## src/rtl/lsu_pkg.sv

```systemverilog
// Shared types and constants for the load/store unit.
//   state_t      : sequencer states
//   F3_*         : fun3 encodings for access width/sign
//   STRB_*       : byte-strobe constants
package lsu_pkg;

  localparam int unsigned XLEN  = 32;
  localparam int unsigned STRBW = XLEN / 8;
  localparam int unsigned CNT_W = 16;

  typedef enum logic [1:0] {
    ST_IDLE = 2'd0,
    ST_REQ  = 2'd1,
    ST_DONE = 2'd2
  } state_t;

  localparam logic [2:0] F3_B  = 3'b000;
  localparam logic [2:0] F3_H  = 3'b001;
  localparam logic [2:0] F3_W  = 3'b010;
  localparam logic [2:0] F3_BU = 3'b100;
  localparam logic [2:0] F3_HU = 3'b101;

  localparam logic [STRBW-1:0] STRB_NONE = 4'b0000;
  localparam logic [STRBW-1:0] STRB_BYTE = 4'b0001;
  localparam logic [STRBW-1:0] STRB_LO   = 4'b0011;
  localparam logic [STRBW-1:0] STRB_HI   = 4'b1100;
  localparam logic [STRBW-1:0] STRB_ALL  = 4'b1111;

endpackage

```

## src/rtl/lsu_bus_if.sv

```systemverilog
// Request/acknowledge data-memory bus.
//   req/we/addr/wdata/wstrb : driven by the LSU (master)
//   ack/rdata               : driven by memory (slave); rdata valid with ack
interface lsu_bus_if;
  import lsu_pkg::*;

  logic             req;
  logic             we;
  logic [XLEN-1:0]  addr;
  logic [XLEN-1:0]  wdata;
  logic [STRBW-1:0] wstrb;
  logic             ack;
  logic [XLEN-1:0]  rdata;

  modport master (output req, we, addr, wdata, wstrb, input ack, rdata);
  modport slave  (input req, we, addr, wdata, wstrb, output ack, rdata);
endinterface

```

## src/rtl/lsu_load_align.sv

```systemverilog
// Load formatting: selects the byte/half lane from a bus word and
// sign- or zero-extends it according to fun3.
//   word    : raw 32-bit bus word
//   addr_lo : byte offset addr[1:0]
//   fun3    : access width/sign
//   value   : formatted 32-bit load result
module lsu_load_align
  import lsu_pkg::*;
(
  input  logic [XLEN-1:0] word,
  input  logic [1:0]      addr_lo,
  input  logic [2:0]      fun3,
  output logic [XLEN-1:0] value
);

  logic [XLEN-1:0] shifted;
  logic [7:0]      byte_v;
  logic [15:0]     half_v;

  always_comb begin
    shifted = word >> {addr_lo, 3'b000};
    byte_v  = shifted[7:0];
    half_v  = addr_lo[1] ? word[31:16] : word[15:0];
    case (fun3)
      F3_B:    value = {{24{byte_v[7]}}, byte_v};
      F3_H:    value = {{16{half_v[15]}}, half_v};
      F3_BU:   value = {24'd0, byte_v};
      F3_HU:   value = {16'd0, half_v};
      default: value = word;
    endcase
  end

endmodule

```

## src/rtl/lsu_controller.sv

```systemverilog
// Multi-cycle load/store sequencer between the core and the memory bus.
//   clk, rst            : clock, async active-high reset
//   load/store/mem_en   : control-unit strobes; start = mem_en & (load|store)
//   fun3, addr, wdata   : access width/sign, byte address, store data
//   stall               : holds the core while an access is in flight
//   rdata               : formatted load data, valid in DONE, held afterwards
//   misalign, fault     : one-cycle pulses for rejected/failed accesses
//   bus                 : master side of the req/ack memory bus
// misalign/fault are registered: a rejection in IDLE pulses on the following
// cycle; a timeout pulses in the DONE cycle.
module lsu_controller
  import lsu_pkg::*;
#(
  parameter int unsigned TIMEOUT_CYC = 256
)
(
  input  logic            clk,
  input  logic            rst,
  input  logic            load,
  input  logic            store,
  input  logic            mem_en,
  input  logic [2:0]      fun3,
  input  logic [XLEN-1:0] addr,
  input  logic [XLEN-1:0] wdata,
  output logic            stall,
  output logic [XLEN-1:0] rdata,
  output logic            misalign,
  output logic            fault,
  lsu_bus_if.master       bus
);

  localparam logic [CNT_W-1:0] TMO_LAST = CNT_W'(TIMEOUT_CYC - 1);

  state_t           state_q, state_d;
  logic [CNT_W-1:0] cnt_q;
  logic             req_q, we_q;
  logic [XLEN-1:0]  addr_q, wdata_q;
  logic [STRBW-1:0] wstrb_q;
  logic [2:0]       f3_q;
  logic [1:0]       lo_q;

  logic             start, f3_legal, misaligned;
  logic             accept, mis_d, fault_d, capture, timeout, stall_c;
  logic [STRBW-1:0] lane_strb;
  logic [XLEN-1:0]  lane_wdata;
  logic [XLEN-1:0]  load_val;

  assign start = mem_en & (load | store);

  // Width/sign legality; unsigned variants exist only for loads.
  always_comb begin
    f3_legal = 1'b0;
    case (fun3)
      F3_B, F3_H, F3_W: f3_legal = 1'b1;
      F3_BU, F3_HU:     f3_legal = load;
      default:          f3_legal = 1'b0;
    endcase
  end

  // Natural-alignment check.
  always_comb begin
    misaligned = 1'b0;
    case (fun3)
      F3_H, F3_HU: misaligned = addr[0];
      F3_W:        misaligned = |addr[1:0];
      default:     misaligned = 1'b0;
    endcase
  end

  // Store lane placement: data replicated so any lane carries the value.
  always_comb begin
    lane_strb  = STRB_ALL;
    lane_wdata = wdata;
    case (fun3)
      F3_B: begin
        lane_strb  = STRB_BYTE << addr[1:0];
        lane_wdata = {4{wdata[7:0]}};
      end
      F3_H: begin
        lane_strb  = addr[1] ? STRB_HI : STRB_LO;
        lane_wdata = {2{wdata[15:0]}};
      end
      default: begin
        lane_strb  = STRB_ALL;
        lane_wdata = wdata;
      end
    endcase
  end

  // Next-state and control decode.
  always_comb begin
    state_d = state_q;
    accept  = 1'b0;
    mis_d   = 1'b0;
    fault_d = 1'b0;
    capture = 1'b0;
    timeout = 1'b0;
    stall_c = 1'b0;
    case (state_q)
      ST_IDLE: begin
        if (start) begin
          if (!f3_legal || (load && store)) begin
            fault_d = 1'b1;
          end else if (misaligned) begin
            mis_d = 1'b1;
          end else begin
            accept  = 1'b1;
            stall_c = 1'b1;
            state_d = ST_REQ;
          end
        end
      end
      ST_REQ: begin
        stall_c = 1'b1;
        if (bus.ack) begin
          capture = 1'b1;
          state_d = ST_DONE;
        end else if (cnt_q == TMO_LAST) begin
          timeout = 1'b1;
          fault_d = 1'b1;
          state_d = ST_DONE;
        end
      end
      ST_DONE: state_d = ST_IDLE;
      default: state_d = ST_IDLE;
    endcase
  end

  // Reset gates stall directly so it drops without waiting for a clock edge.
  assign stall = stall_c & ~rst;

  lsu_load_align u_load_align (
    .word    (bus.rdata),
    .addr_lo (lo_q),
    .fun3    (f3_q),
    .value   (load_val)
  );

  // State register and latched access.
  always_ff @(posedge clk or posedge rst) begin
    if (rst) begin
      state_q  <= ST_IDLE;
      cnt_q    <= '0;
      req_q    <= 1'b0;
      we_q     <= 1'b0;
      addr_q   <= '0;
      wdata_q  <= '0;
      wstrb_q  <= '0;
      f3_q     <= '0;
      lo_q     <= '0;
      rdata    <= '0;
      misalign <= 1'b0;
      fault    <= 1'b0;
    end else begin
      state_q  <= state_d;
      req_q    <= (state_d == ST_REQ);
      misalign <= mis_d;
      fault    <= fault_d;
      if (accept) begin
        we_q    <= store;
        addr_q  <= {addr[XLEN-1:2], 2'b00};
        wdata_q <= lane_wdata;
        wstrb_q <= store ? lane_strb : STRB_NONE;
        f3_q    <= fun3;
        lo_q    <= addr[1:0];
        cnt_q   <= '0;
      end else if (state_q == ST_REQ) begin
        cnt_q <= cnt_q + CNT_W'(1);
      end
      if (capture && !we_q) rdata <= load_val;
      if (timeout)          rdata <= '0;
    end
  end

  assign bus.req   = req_q;
  assign bus.we    = we_q;
  assign bus.addr  = addr_q;
  assign bus.wdata = wdata_q;
  assign bus.wstrb = wstrb_q;

endmodule

```

## src/flat_wrapper.sv

```systemverilog
// flat-port wrapper written by rule: the top's interface ports become plain ports
module lsu_controller_flat import lsu_pkg::*;
#(
  parameter int unsigned TIMEOUT_CYC = 256
)
  (clk, rst, load, store, mem_en, fun3, addr, wdata, stall, rdata, misalign, fault, bus_req, bus_we, bus_addr, bus_wdata, bus_wstrb, bus_ack, bus_rdata);
  lsu_bus_if bus_i ();
  input  logic clk;
  input  logic rst;
  input  logic load;
  input  logic store;
  input  logic mem_en;
  input  logic [2:0] fun3;
  input  logic [XLEN-1:0] addr;
  input  logic [XLEN-1:0] wdata;
  output logic stall;
  output logic [XLEN-1:0] rdata;
  output logic misalign;
  output logic fault;
  output wire logic [$bits(bus_i.req)-1:0] bus_req;
  output wire logic [$bits(bus_i.we)-1:0] bus_we;
  output wire logic [$bits(bus_i.addr)-1:0] bus_addr;
  output wire logic [$bits(bus_i.wdata)-1:0] bus_wdata;
  output wire logic [$bits(bus_i.wstrb)-1:0] bus_wstrb;
  input wire logic [$bits(bus_i.ack)-1:0] bus_ack;
  input wire logic [$bits(bus_i.rdata)-1:0] bus_rdata;
  assign bus_req = bus_i.req;
  assign bus_we = bus_i.we;
  assign bus_addr = bus_i.addr;
  assign bus_wdata = bus_i.wdata;
  assign bus_wstrb = bus_i.wstrb;
  assign bus_i.ack = bus_ack;
  assign bus_i.rdata = bus_rdata;
  lsu_controller #(.TIMEOUT_CYC(TIMEOUT_CYC)) u_core (.clk(clk), .rst(rst), .load(load), .store(store), .mem_en(mem_en), .fun3(fun3), .addr(addr), .wdata(wdata), .stall(stall), .rdata(rdata), .misalign(misalign), .fault(fault), .bus(bus_i));
endmodule
```

## config.mk

```make
export PLATFORM = asap7
export DESIGN_NAME = lsu_controller_flat
export DESIGN_NICKNAME = d
export VERILOG_FILES = /design/src/rtl/lsu_pkg.sv /design/src/rtl/lsu_bus_if.sv /design/src/rtl/lsu_load_align.sv /design/src/rtl/lsu_controller.sv /design/src/flat_wrapper.sv
export SDC_FILE = /design/constraint.sdc
export NUM_CORES = 1
export LEC_CHECK = 0
export ABC_AREA = 0
export ABC_CLOCK_PERIOD_IN_PS = 550
export BUFFER_PORTS_ARGS = -buffer_cell BUFx2_ASAP7_75t_R
export CORE_MARGIN = 1
export CORE_UTILIZATION = 38
export CORNER = TC
export CTS_CLUSTER_SIZE = 12
export DETAILED_ROUTE_END_ITERATION = 6
export PLACE_DENSITY = 0.61
export SYNTH_ARGS = -nofsm -noshare
export SYNTH_HDL_FRONTEND = slang
export SYNTH_HIERARCHICAL = 1
export SYNTH_MINIMUM_KEEP_SIZE = 0
export SYNTH_SLANG_ARGS = --single-unit
```

## constraint.sdc

```tcl
# times in ps, capacitances in fF
create_clock -name clk -period 550 [get_ports clk]
set_input_delay 27.5 -clock clk [delete_from_list [all_inputs] [get_ports clk]]
set_output_delay 27.5 -clock clk [all_outputs]
set_load 1 [all_outputs]
```

==> flow_metrics.tcl, run 1 <==
set metrics [dict create \
    synthCells 710 \
    dpl.cell_count 1117 \
    rsz0062_at_grt "no" \
    clk_pin_slew_worst_paths_ps 15 \
    pre_cts_slack_ps 161 \
    period_share 0.750 \
    setup_tns_ps 0 \
    cts_setup_buffers 0 \
    cp-start-kind "flop" \
    p_leak_nw 93.5 \
    dp_hpwl_mm 1.71 \
    grt_pass1_vias 7519 \
    final-instance-count-excl-fill 1264 \
    ir_drop_mv 2.80 \
    skew_ps 5.19 \
    grtUsageTotal 0.0895 \
    required_ps 523 \
    yosys_warnings 34 \
    first_iter_violations 202 \
    dieArea_um2 326 \
    num_vias 8181 \
    power_per_cell_area_nw_per_um2 8330 \
    diodes 0 \
    cp.arrival_ps 385 \
    outcome "complete, no violations" \
    die_h_um 18.0 \
    grt_max_degree 124 \
    grt_overflow 0 \
    r2r_slack_ps 173 \
    drive_gt1_frac 0.460 \
    firstDrtPassIters 4 \
    ys_seq_elements 124 \
    finalCriticalPeriod_ps 413 \
    drtAntennaViolNets 0 \
    grt_pass1_wl_mm 3.76 \
    final-hold-violation-count 0 \
    syn_area_um2 97.8 \
    synthDistinctLibCells 34 \
    cts_tree "done" \
    die-width_um 18.0 \
    cp_max_fo 51 \
    cts_num_sinks 124 \
    coreArea_um2 255 \
    portBuffers 207 \
    cts_max_level 4 \
    tightest_slew_ps 248 \
    rows 59 \
    clock_latency_ps 83 \
    cts_root_buf "BUFx4" \
    ioPinCount 210 \
    routabilityCongestion 0.555 \
    worstSetupEndpointType "output pin" \
    area_delta_synth_final_pct 35.2 \
    relSlewSlack 0.227 \
    setup_ws_ps 137 \
    start_util 0.384 \
    avgViaCountPerCell 6.47 \
    syn_avg_cell_area_um2 0.138 \
    max_freq_mhz 2420 \
    clockBufferDepth 2 \
    routedWlPerCell_um 1.95 \
    wl_mm 2.47 \
    cap_violations 0 \
    drc 0 \
    nNetsFinal 1239 \
    ys_seq_area_frac 0.481 \
    cts_made_buffers 17 \
    drv_slew 0 \
    hp-class "input port to flop" \
    setup_viol 0 \
    crit_type "flop to output pin" \
    cts_resized 0 \
]
==> metrics by stage <==
step                cell area (um2)  power [mW]  hold WS (ps)   util
CTS                             130        1.11         0.219  0.511
global route                    132        1.14         0.118  0.519
floorplan                       103       0.676          38.2      -
detailed placement              119       0.810          30.2  0.466
finish                          132        1.10          2.28  0.519
global placement                119       0.809          30.3  0.466
==> sequential cells by signal, summed over array words and instances, names as in the netlist <==
register / cells
u_core/misalign: 1
u_core/lo_q: 2
u_core/state_q: 2
u_core/fault: 1
u_core/cnt_q: 16
u_core/bus.addr: 30
u_core/bus.wdata: 32
u_core/bus.we: 1
u_core/rdata: 32
u_core/f3_q: 3
u_core/bus.wstrb: 4
==> logic make-up (layout without fill, tap and decap cells) <==
| logic type | after synthesis | after routing | share of synthesized area |
|---|---|---|---|
| buffers and inverters | 177 | 489 | 0.0960 |
| flip-flops | 124 | 124 | 0.481 |
| XOR/XNOR | 4 | 4 | 0.00656 |
| other | 2 | 126 | 0.000894 |
| AND/OR/NAND/NOR | 206 | 206 | 0.188 |
| AO/OA/AOI/OAI | 197 | 197 | 0.228 |
==> final cells by class <==
class / instances / area [um2]
Timing Repair Buffer: 329 / 24.1
Clock inverter: 8 / 0.656
Inverter: 129 / 5.69
Sequential cell: 124 / 47.0
Multi-Input combinational cell: 407 / 41.3
Tie cell: 126 / 5.51
Clock buffer: 23 / 4.43
Tap cell: 118 / 3.44
Fill cell: 1414 / 122
==> timing repair <==
| item | 4_1_cts | 5_1_grt |
|---|---|---|
| setup endpoints to repair | 0 | 0 |
| endpoints found under the hold margin | 70 | 28 |
| hold buffers | 88 | 28 |
==> cells in the final DEF, fill, tap and decap left out, types with 6 or more instances in the layout <==
cell type    instances
BUFx2              324
INVx1              127
DFFASRHQNx1        124
TIEHIx1            124
OR3x1               91
OA21x2              72
AND2x2              47
AO22x1              33
AO21x1              31
BUFx10              20
OAI21x1             18
NAND2x1             16
OA211x2             14
NOR2x1              14
OA22x2              14
OR4x1               13
AND3x1              12
AO221x1              8
OR2x2                6
==> path summary, 6_finish.rpt <==
check,start,end,cells after the start
worst max-delay path,u_core/state_q[0]$_DFF_PP0_,stall,7
worst min-delay path,wdata[11],u_core/bus.wdata[27]$_DFFE_PP0P_,5
worst max register to register,u_core/state_q[0]$_DFF_PP0_,u_core/cnt_q[9]$_DFFE_PP0P_,6
worst min register to register,u_core/bus.wdata[27]$_DFFE_PP0P_,u_core/bus.wdata[27]$_DFFE_PP0P_,1
max in group asynchronous,rst,u_core/bus.addr[6]$_DFFE_PP0P_,6
min in group asynchronous,rst,u_core/rdata[24]$_DFFE_PP0P_,6
==> synth_stat cells (all sizes together) <==
master,count,area (um2)
INV,129,5.66
DFFASRHQN,124,47.0
OR3,92,8.06
OA21,72,7.35
AND2,49,4.40
BUF,48,3.73
AO22,33,4.33
AO21,32,2.81
OAI21,18,2.10
NAND2,16,1.40
NOR2,14,1.22
OA211,14,1.63
OA22,14,2.04
AND3,13,1.15
OR4,13,1.33
AO221,8,1.17
OR2,6,0.525
AOI21,3,0.350
XOR2,3,0.481
AND4,2,0.204
AO32,2,0.248
AO211,1,0.233
OR5,1,0.117
TIEHI,1,0.0437
TIELO,1,0.0437
XNOR2,1,0.160
==> critical path, cell delays in order (launching register included) <==
cell	delay, ps
DFFASRHQNx1	69
OA211x2	34
NAND2x1	9
OR3x1	35
NOR2x1	15
BUFx3	69
OA21x2	46
BUFx2	20
==> report_power, final <==
group	switching (mW)	internal (mW)
logic	0.198	0.224
registers	0.0335	0.362
clock network	0.113	0.171
==> layer usage <==
metal / up-vias / routed length, um / track usage
M1: 3100 / - / -
M2: 4443 / 958 / 0.208
M3: 521 / 1150 / 0.168
M4: 117 / 259 / 0.0389
M5: 0 / 101 / 0.0285
M6: 0 / 0 / 0
M7: - / 0 / 0
Note: power is estimated with default switching activity, not from simulation.
==> run 2, diff against run 1 <==
--- a/config.mk
+++ b/config.mk
@@ -6,7 +6,7 @@
 export NUM_CORES = 1
 export LEC_CHECK = 0
 export ABC_AREA = 0
-export ABC_CLOCK_PERIOD_IN_PS = 550
+export ABC_CLOCK_PERIOD_IN_PS = 419
 export BUFFER_PORTS_ARGS = -buffer_cell BUFx2_ASAP7_75t_R
 export CORE_MARGIN = 1
 export CORE_UTILIZATION = 38
==> constraint.sdc (replaced) <==
# times in ps, capacitances in fF
create_clock -name clk -period 419 [get_ports clk]
set_input_delay 20.95 -clock clk [delete_from_list [all_inputs] [get_ports clk]]
set_output_delay 20.95 -clock clk [all_outputs]
set_load 1 [all_outputs]
==> flow_metrics.tcl, run 2 (synthesis gave the netlist of run 1 again) <==
set metrics [dict create \
    outcome "complete, no violations" \
    die_h_um 18.0 \
    cp_max_fo 12 \
    power_per_cell_area_nw_per_um2 10900 \
    diodes 0 \
    clockBufferDepth 2 \
    cts_tree "done" \
    firstDrtPassIters 4 \
    final_util 0.524 \
    dp_hpwl_mm 1.73 \
    rows 59 \
    worstSetupEndpointType "output pin" \
    cp-start-kind "flop" \
    wl_m2_um 923 \
    final-hold-violation-count 0 \
    cp_top_family "compound AO/OA/AOI/OAI gates" \
    ir_drop_mv 3.52 \
    drv_slew 0 \
    die-width_um 18.0 \
    grt_max_degree 78 \
    wl_mm 2.48 \
    internal-power_uw 996 \
    cp.arrival_ps 348 \
    drc 0 \
    setup_viol 0 \
    avgViaCountPerCell 6.41 \
    rr_startpoint "u_core/state_q[0]$_DFF_PP0_" \
    final_cell_mix "BUFx2 (336), INVx1 (127), DFFASRHQNx1 (124), TIEHIx1 (124), OR3x1 (91)" \
    skew_ps 4.60 \
    num_vias 8182 \
    finalCriticalPeriod_ps 369 \
    nNetsFinal 1251 \
    period_share 0.880 \
    wl_m4_um 278 \
    final_common_cell "BUFx2" \
    regToRegEndpoint "u_core/cnt_q[9]$_DFFE_PP0P_" \
    switching_power_uw 454 \
    drtAntennaViolNets 0 \
    setup_tns_ps 0 \
    relSlewSlack 0.342 \
    routabilityCongestion 0.563 \
    grt_pass1_vias 7776 \
    crit_slowest_cell "DFFASRHQNx1" \
    fillers 1452 \
    p_sw_frac 0.313 \
    finalPower_mw 1.45 \
    required_ps 398 \
    max_stage_delay_ps 72 \
    dieArea_um2 326 \
    share_comb_of_total_power 0.384 \
    rsz0062_at_grt "no" \
    area_delta_synth_final_pct 36.3 \
    coreArea_um2 255 \
    cts_made_buffers 17 \
    cts_setup_buffers 0 \
    start_util 0.384 \
    p_leak_nw 95.2 \
    drive_gt1_frac 0.466 \
    routedWlPerCell_um 1.95 \
    cts_max_level 4 \
    seq_area_um2 47.0 \
    cts_num_sinks 124 \
    max_freq_mhz 2710 \
    portBuffers 207 \
    multi_input_area_um2 41.3 \
    tightest_slew_ps 211 \
    ioPinCount 210 \
    r2r_slack_ps 90 \
    cts_root_buf "BUFx4" \
    grt_pass1_wl_mm 3.83 \
    wl_m3_mm 1.18 \
    grt_overflow 0 \
    path_cells "OA211x2 -> NAND2x1 -> OR3x1 -> NOR2x1 -> OA21x2 -> BUFx2" \
    worst-path-buf-inv 1 \
    cap_violations 0 \
    p_seq_frac 0.359 \
    cts_resized 0 \
    crit_type "flop to output pin" \
    hp-class "input port to asynchronous set/reset pin" \
    timing.hold.ws_ps 0.813 \
    clk_pin_slew_worst_paths_ps 14 \
    r2r_cells 6 \
    grtUsageTotal 0.0919 \
    first_iter_violations 193 \
    pwr-share-clk 0.258 \
    clock_latency_ps 82 \
    cp-startpoint "u_core/state_q[0]$_DFF_PP0_" \
]
run 2: cell count changes in the layout (fill, tap and decap cells not counted), sizes merged:
| cell | previous run | this run |
|---|---|---|
| BUF | 352 | 365 |
run 2: power by group through the flow:
stage | registers [mW] | logic, mW | clock network [mW]
floorplan | 0.521 | 0.366 | 0
global placement | 0.524 | 0.536 | 0
detailed placement | 0.526 | 0.539 | 0
CTS | 0.520 | 0.559 | 0.377
global route | 0.525 | 0.587 | 0.388
finish | 0.520 | 0.556 | 0.374
run 2: how the worst max path moves through the flow:
stage	to	slack [ps]	cells past startpoint
2_1_floorplan	u_core/cnt_q[10]$_DFFE_PP0P_	121	6
3_3_place_gp	u_core/cnt_q[9]$_DFFE_PP0P_	91	6
3_5_place_dp	u_core/cnt_q[9]$_DFFE_PP0P_	91	6
4_1_cts	stall	47	6
5_1_grt	stall	34	6
6_report	stall	50	6
run 2: area by class of cell:
cell class / instances / share of cell area
sequential: 124 / 0.353
timing repair buffer: 341 / 0.189
tie: 126 / 0.0413
inverter: 129 / 0.0427
clock inverter: 8 / 0.00492
tap: 118 / 0.0258
multi-input combinational: 407 / 0.310
clock buffer: 24 / 0.0336
run 2: metrics by stage:
| stage | area, um2 | setup slack (ps) | cells |
|---|---|---|---|
| final | 133 | 50.5 | 1277 |
| after global routing | 133 | 34.4 | 1277 |
| after CTS | 133 | 46.5 | 1275 |
| after detailed placement | 119 | 90.5 | 1118 |
| after global placement | 119 | 91.2 | 1118 |
| after floorplan | 103 | 121 | 834 |
run 2: layer usage:
metal  global-route usage  part of all wire
M2                  0.202              0.37
M3                  0.179              0.48
M4                 0.0432              0.11
M5                 0.0294             0.041
M6                      0                 0
M7                      0                 0
run 2: tightest hold or removal path, cell delays in order:
cell and delay [ps]:
BUFx2 15, BUFx2 17, BUFx2 19, INVx3 48
run 2: timing repair:
action,4_1_cts,5_1_grt
endpoints found under the hold margin,119,2
endpoints found under the setup margin,0,0
hold buffers,125,2
==> run 3, diff against run 2 <==
--- a/config.mk
+++ b/config.mk
@@ -13,6 +13,7 @@
 export CORNER = TC
 export CTS_CLUSTER_SIZE = 12
 export DETAILED_ROUTE_END_ITERATION = 6
+export HOLD_SLACK_MARGIN = 15.0
 export PLACE_DENSITY = 0.61
 export SYNTH_ARGS = -nofsm -noshare
 export SYNTH_HDL_FRONTEND = slang
==> flow_metrics.tcl, run 3 (synthesis gave the netlist of run 1 again) <==
set metrics [dict create \
    outcome "complete, no violations" \
    final_util 0.552 \
    grt_overflow 0 \
    holdBufCountCts 225 \
    power_per_cell_area_nw_per_um2 10500 \
    relSlewSlack 0.334 \
    cts_num_sinks 124 \
    cts_resized 0 \
    tightest_slew_ps 213 \
    dieArea_um2 326 \
    final_cell_mix "BUFx2 (436), INVx1 (127), DFFASRHQNx1 (124), TIEHIx1 (124), OR3x1 (91)" \
    cp-start-kind "flop" \
    cp_top_family "compound AO/OA/AOI/OAI gates" \
    setup_ws_ps 51.1 \
    drc 0 \
    die_h_um 18.0 \
    firstDrtPassIters 4 \
    die-width_um 18.0 \
    grt_pass1_vias 8241 \
    grtUsageTotal 0.0957 \
    clock_latency_ps 82 \
    routedWlPerCell_um 1.87 \
    crit_type "flop to output pin" \
    setup_viol 0 \
    cts_made_buffers 17 \
    grtUsagem4 0.0409 \
    wl_mm 2.58 \
    pre_cts_slack_ps 90.5 \
    ir_drop_mv 3.61 \
    path_cells "OA211x2 -> NAND2x1 -> OR3x1 -> NOR2x1 -> OA21x2 -> BUFx2" \
    period_share 0.878 \
    max_freq_mhz 2720 \
    worstSetupEndpointType "output pin" \
    r2r_cells 7 \
    cts_root_buf "BUFx4" \
    final_common_cell "BUFx2" \
    cts_setup_buffers 0 \
    fin_area_um2 141 \
    rsz0062_at_grt "no" \
    place_area_um2 119 \
    clk_pin_slew_worst_paths_ps 14 \
    avgViaCountPerCell 6.31 \
    hp-start "mem_en" \
    grt_pass1_wl_mm 4.00 \
    final-hold-violation-count 0 \
    start_util 0.384 \
    required_ps 398 \
    drv_slew 0 \
    hold_end "u_core/fault$_DFF_PP0_" \
    p_leak_nw 104 \
    min_path_cells 4 \
    rows 59 \
    cp.arrival_ps 347 \
    cts_max_level 4 \
    drtAntennaViolNets 0 \
    ioPinCount 210 \
    finalCriticalPeriod_ps 368 \
    internal-power_mw 1.02 \
    clockBufferDepth 2 \
    wl_m3_mm 1.28 \
    max_stage_delay_ps 72 \
    timing.hold.ws_ps 17.2 \
    routabilityCongestion 0.563 \
    p_sw_frac 0.313 \
    pwr-share-clk 0.253 \
    dpl.cell_count 1118 \
    final-instance-count-excl-fill 1377 \
    area_delta_synth_final_pct 43.8 \
    rr_startpoint "u_core/state_q[0]$_DFF_PP0_" \
    worst-path-buf-inv 1 \
    gr-usage-m2 0.207 \
    grt_use_m3 0.192 \
    switching_power_uw 463 \
    cts_tree "done" \
    crit_slowest_cell "DFFASRHQNx1" \
    coreArea_um2 255 \
    wl_m2_um 905 \
    nNetsFinal 1351 \
    diodes 0 \
    finalPower_mw 1.48 \
    p_seq_frac 0.352 \
    portBuffers 207 \
    cp_max_fo 12 \
    regToRegEndpoint "u_core/bus.wdata[24]$_DFFE_PP0P_" \
    busiest_layer "M2" \
    grt_max_degree 78 \
    r2r_slack_ps 85 \
    cap_violations 0 \
    share_comb_of_total_power 0.396 \
    skew_ps 4.64 \
    drive_gt1_frac 0.508 \
    num_vias 8686 \
    dp_hpwl_mm 1.73 \
    wl_m4_um 300 \
    hp-class "input port to flop" \
    setup_tns_ps 0 \
    first_iter_violations 195 \
]
run 3: final cells by class:
class	count	area, um2
multi-input combinational	407	41.3
clock buffer	24	4.48
clock inverter	8	0.656
tie	126	5.51
inverter	129	5.69
timing repair buffer	441	32.5
fill	1432	114
sequential	124	47.0
tap	118	3.44
run 3: power groups by stage:
stage                     clock (mW)  sequential, mW  combinational [mW]
after global routing           0.388           0.525               0.617
after floorplan                    0           0.521               0.366
after global placement             0           0.524               0.536
after detailed placement           0           0.526               0.539
after CTS                      0.377           0.520               0.587
final                          0.374           0.520               0.586
run 3: worst max path at each step:
| stage | startpoint | endpoint | cells past startpoint |
|---|---|---|---|
| after floorplan | u_core/cnt_q[2]$_DFFE_PP0P_ | u_core/cnt_q[10]$_DFFE_PP0P_ | 6 |
| final | u_core/state_q[0]$_DFF_PP0_ | stall | 6 |
| after CTS | u_core/state_q[0]$_DFF_PP0_ | stall | 6 |
| after global placement | u_core/state_q[0]$_DFF_PP0_ | u_core/cnt_q[9]$_DFFE_PP0P_ | 6 |
| after global routing | u_core/state_q[0]$_DFF_PP0_ | stall | 6 |
| after detailed placement | u_core/state_q[0]$_DFF_PP0_ | u_core/cnt_q[9]$_DFFE_PP0P_ | 6 |
run 3: tightest hold or removal path, stage by stage:
cell and delay (ps):
BUFx2 14, OA211x2 23, OA211x2 23, AO21x1 15
run 3: layer usage:
metal  vias to the layer above  share of wire
M1                        3325              -
M2                        4680           0.35
M3                         559           0.49
M4                         122           0.12
M5                           0          0.038
M6                           0              0
M7                           -              0
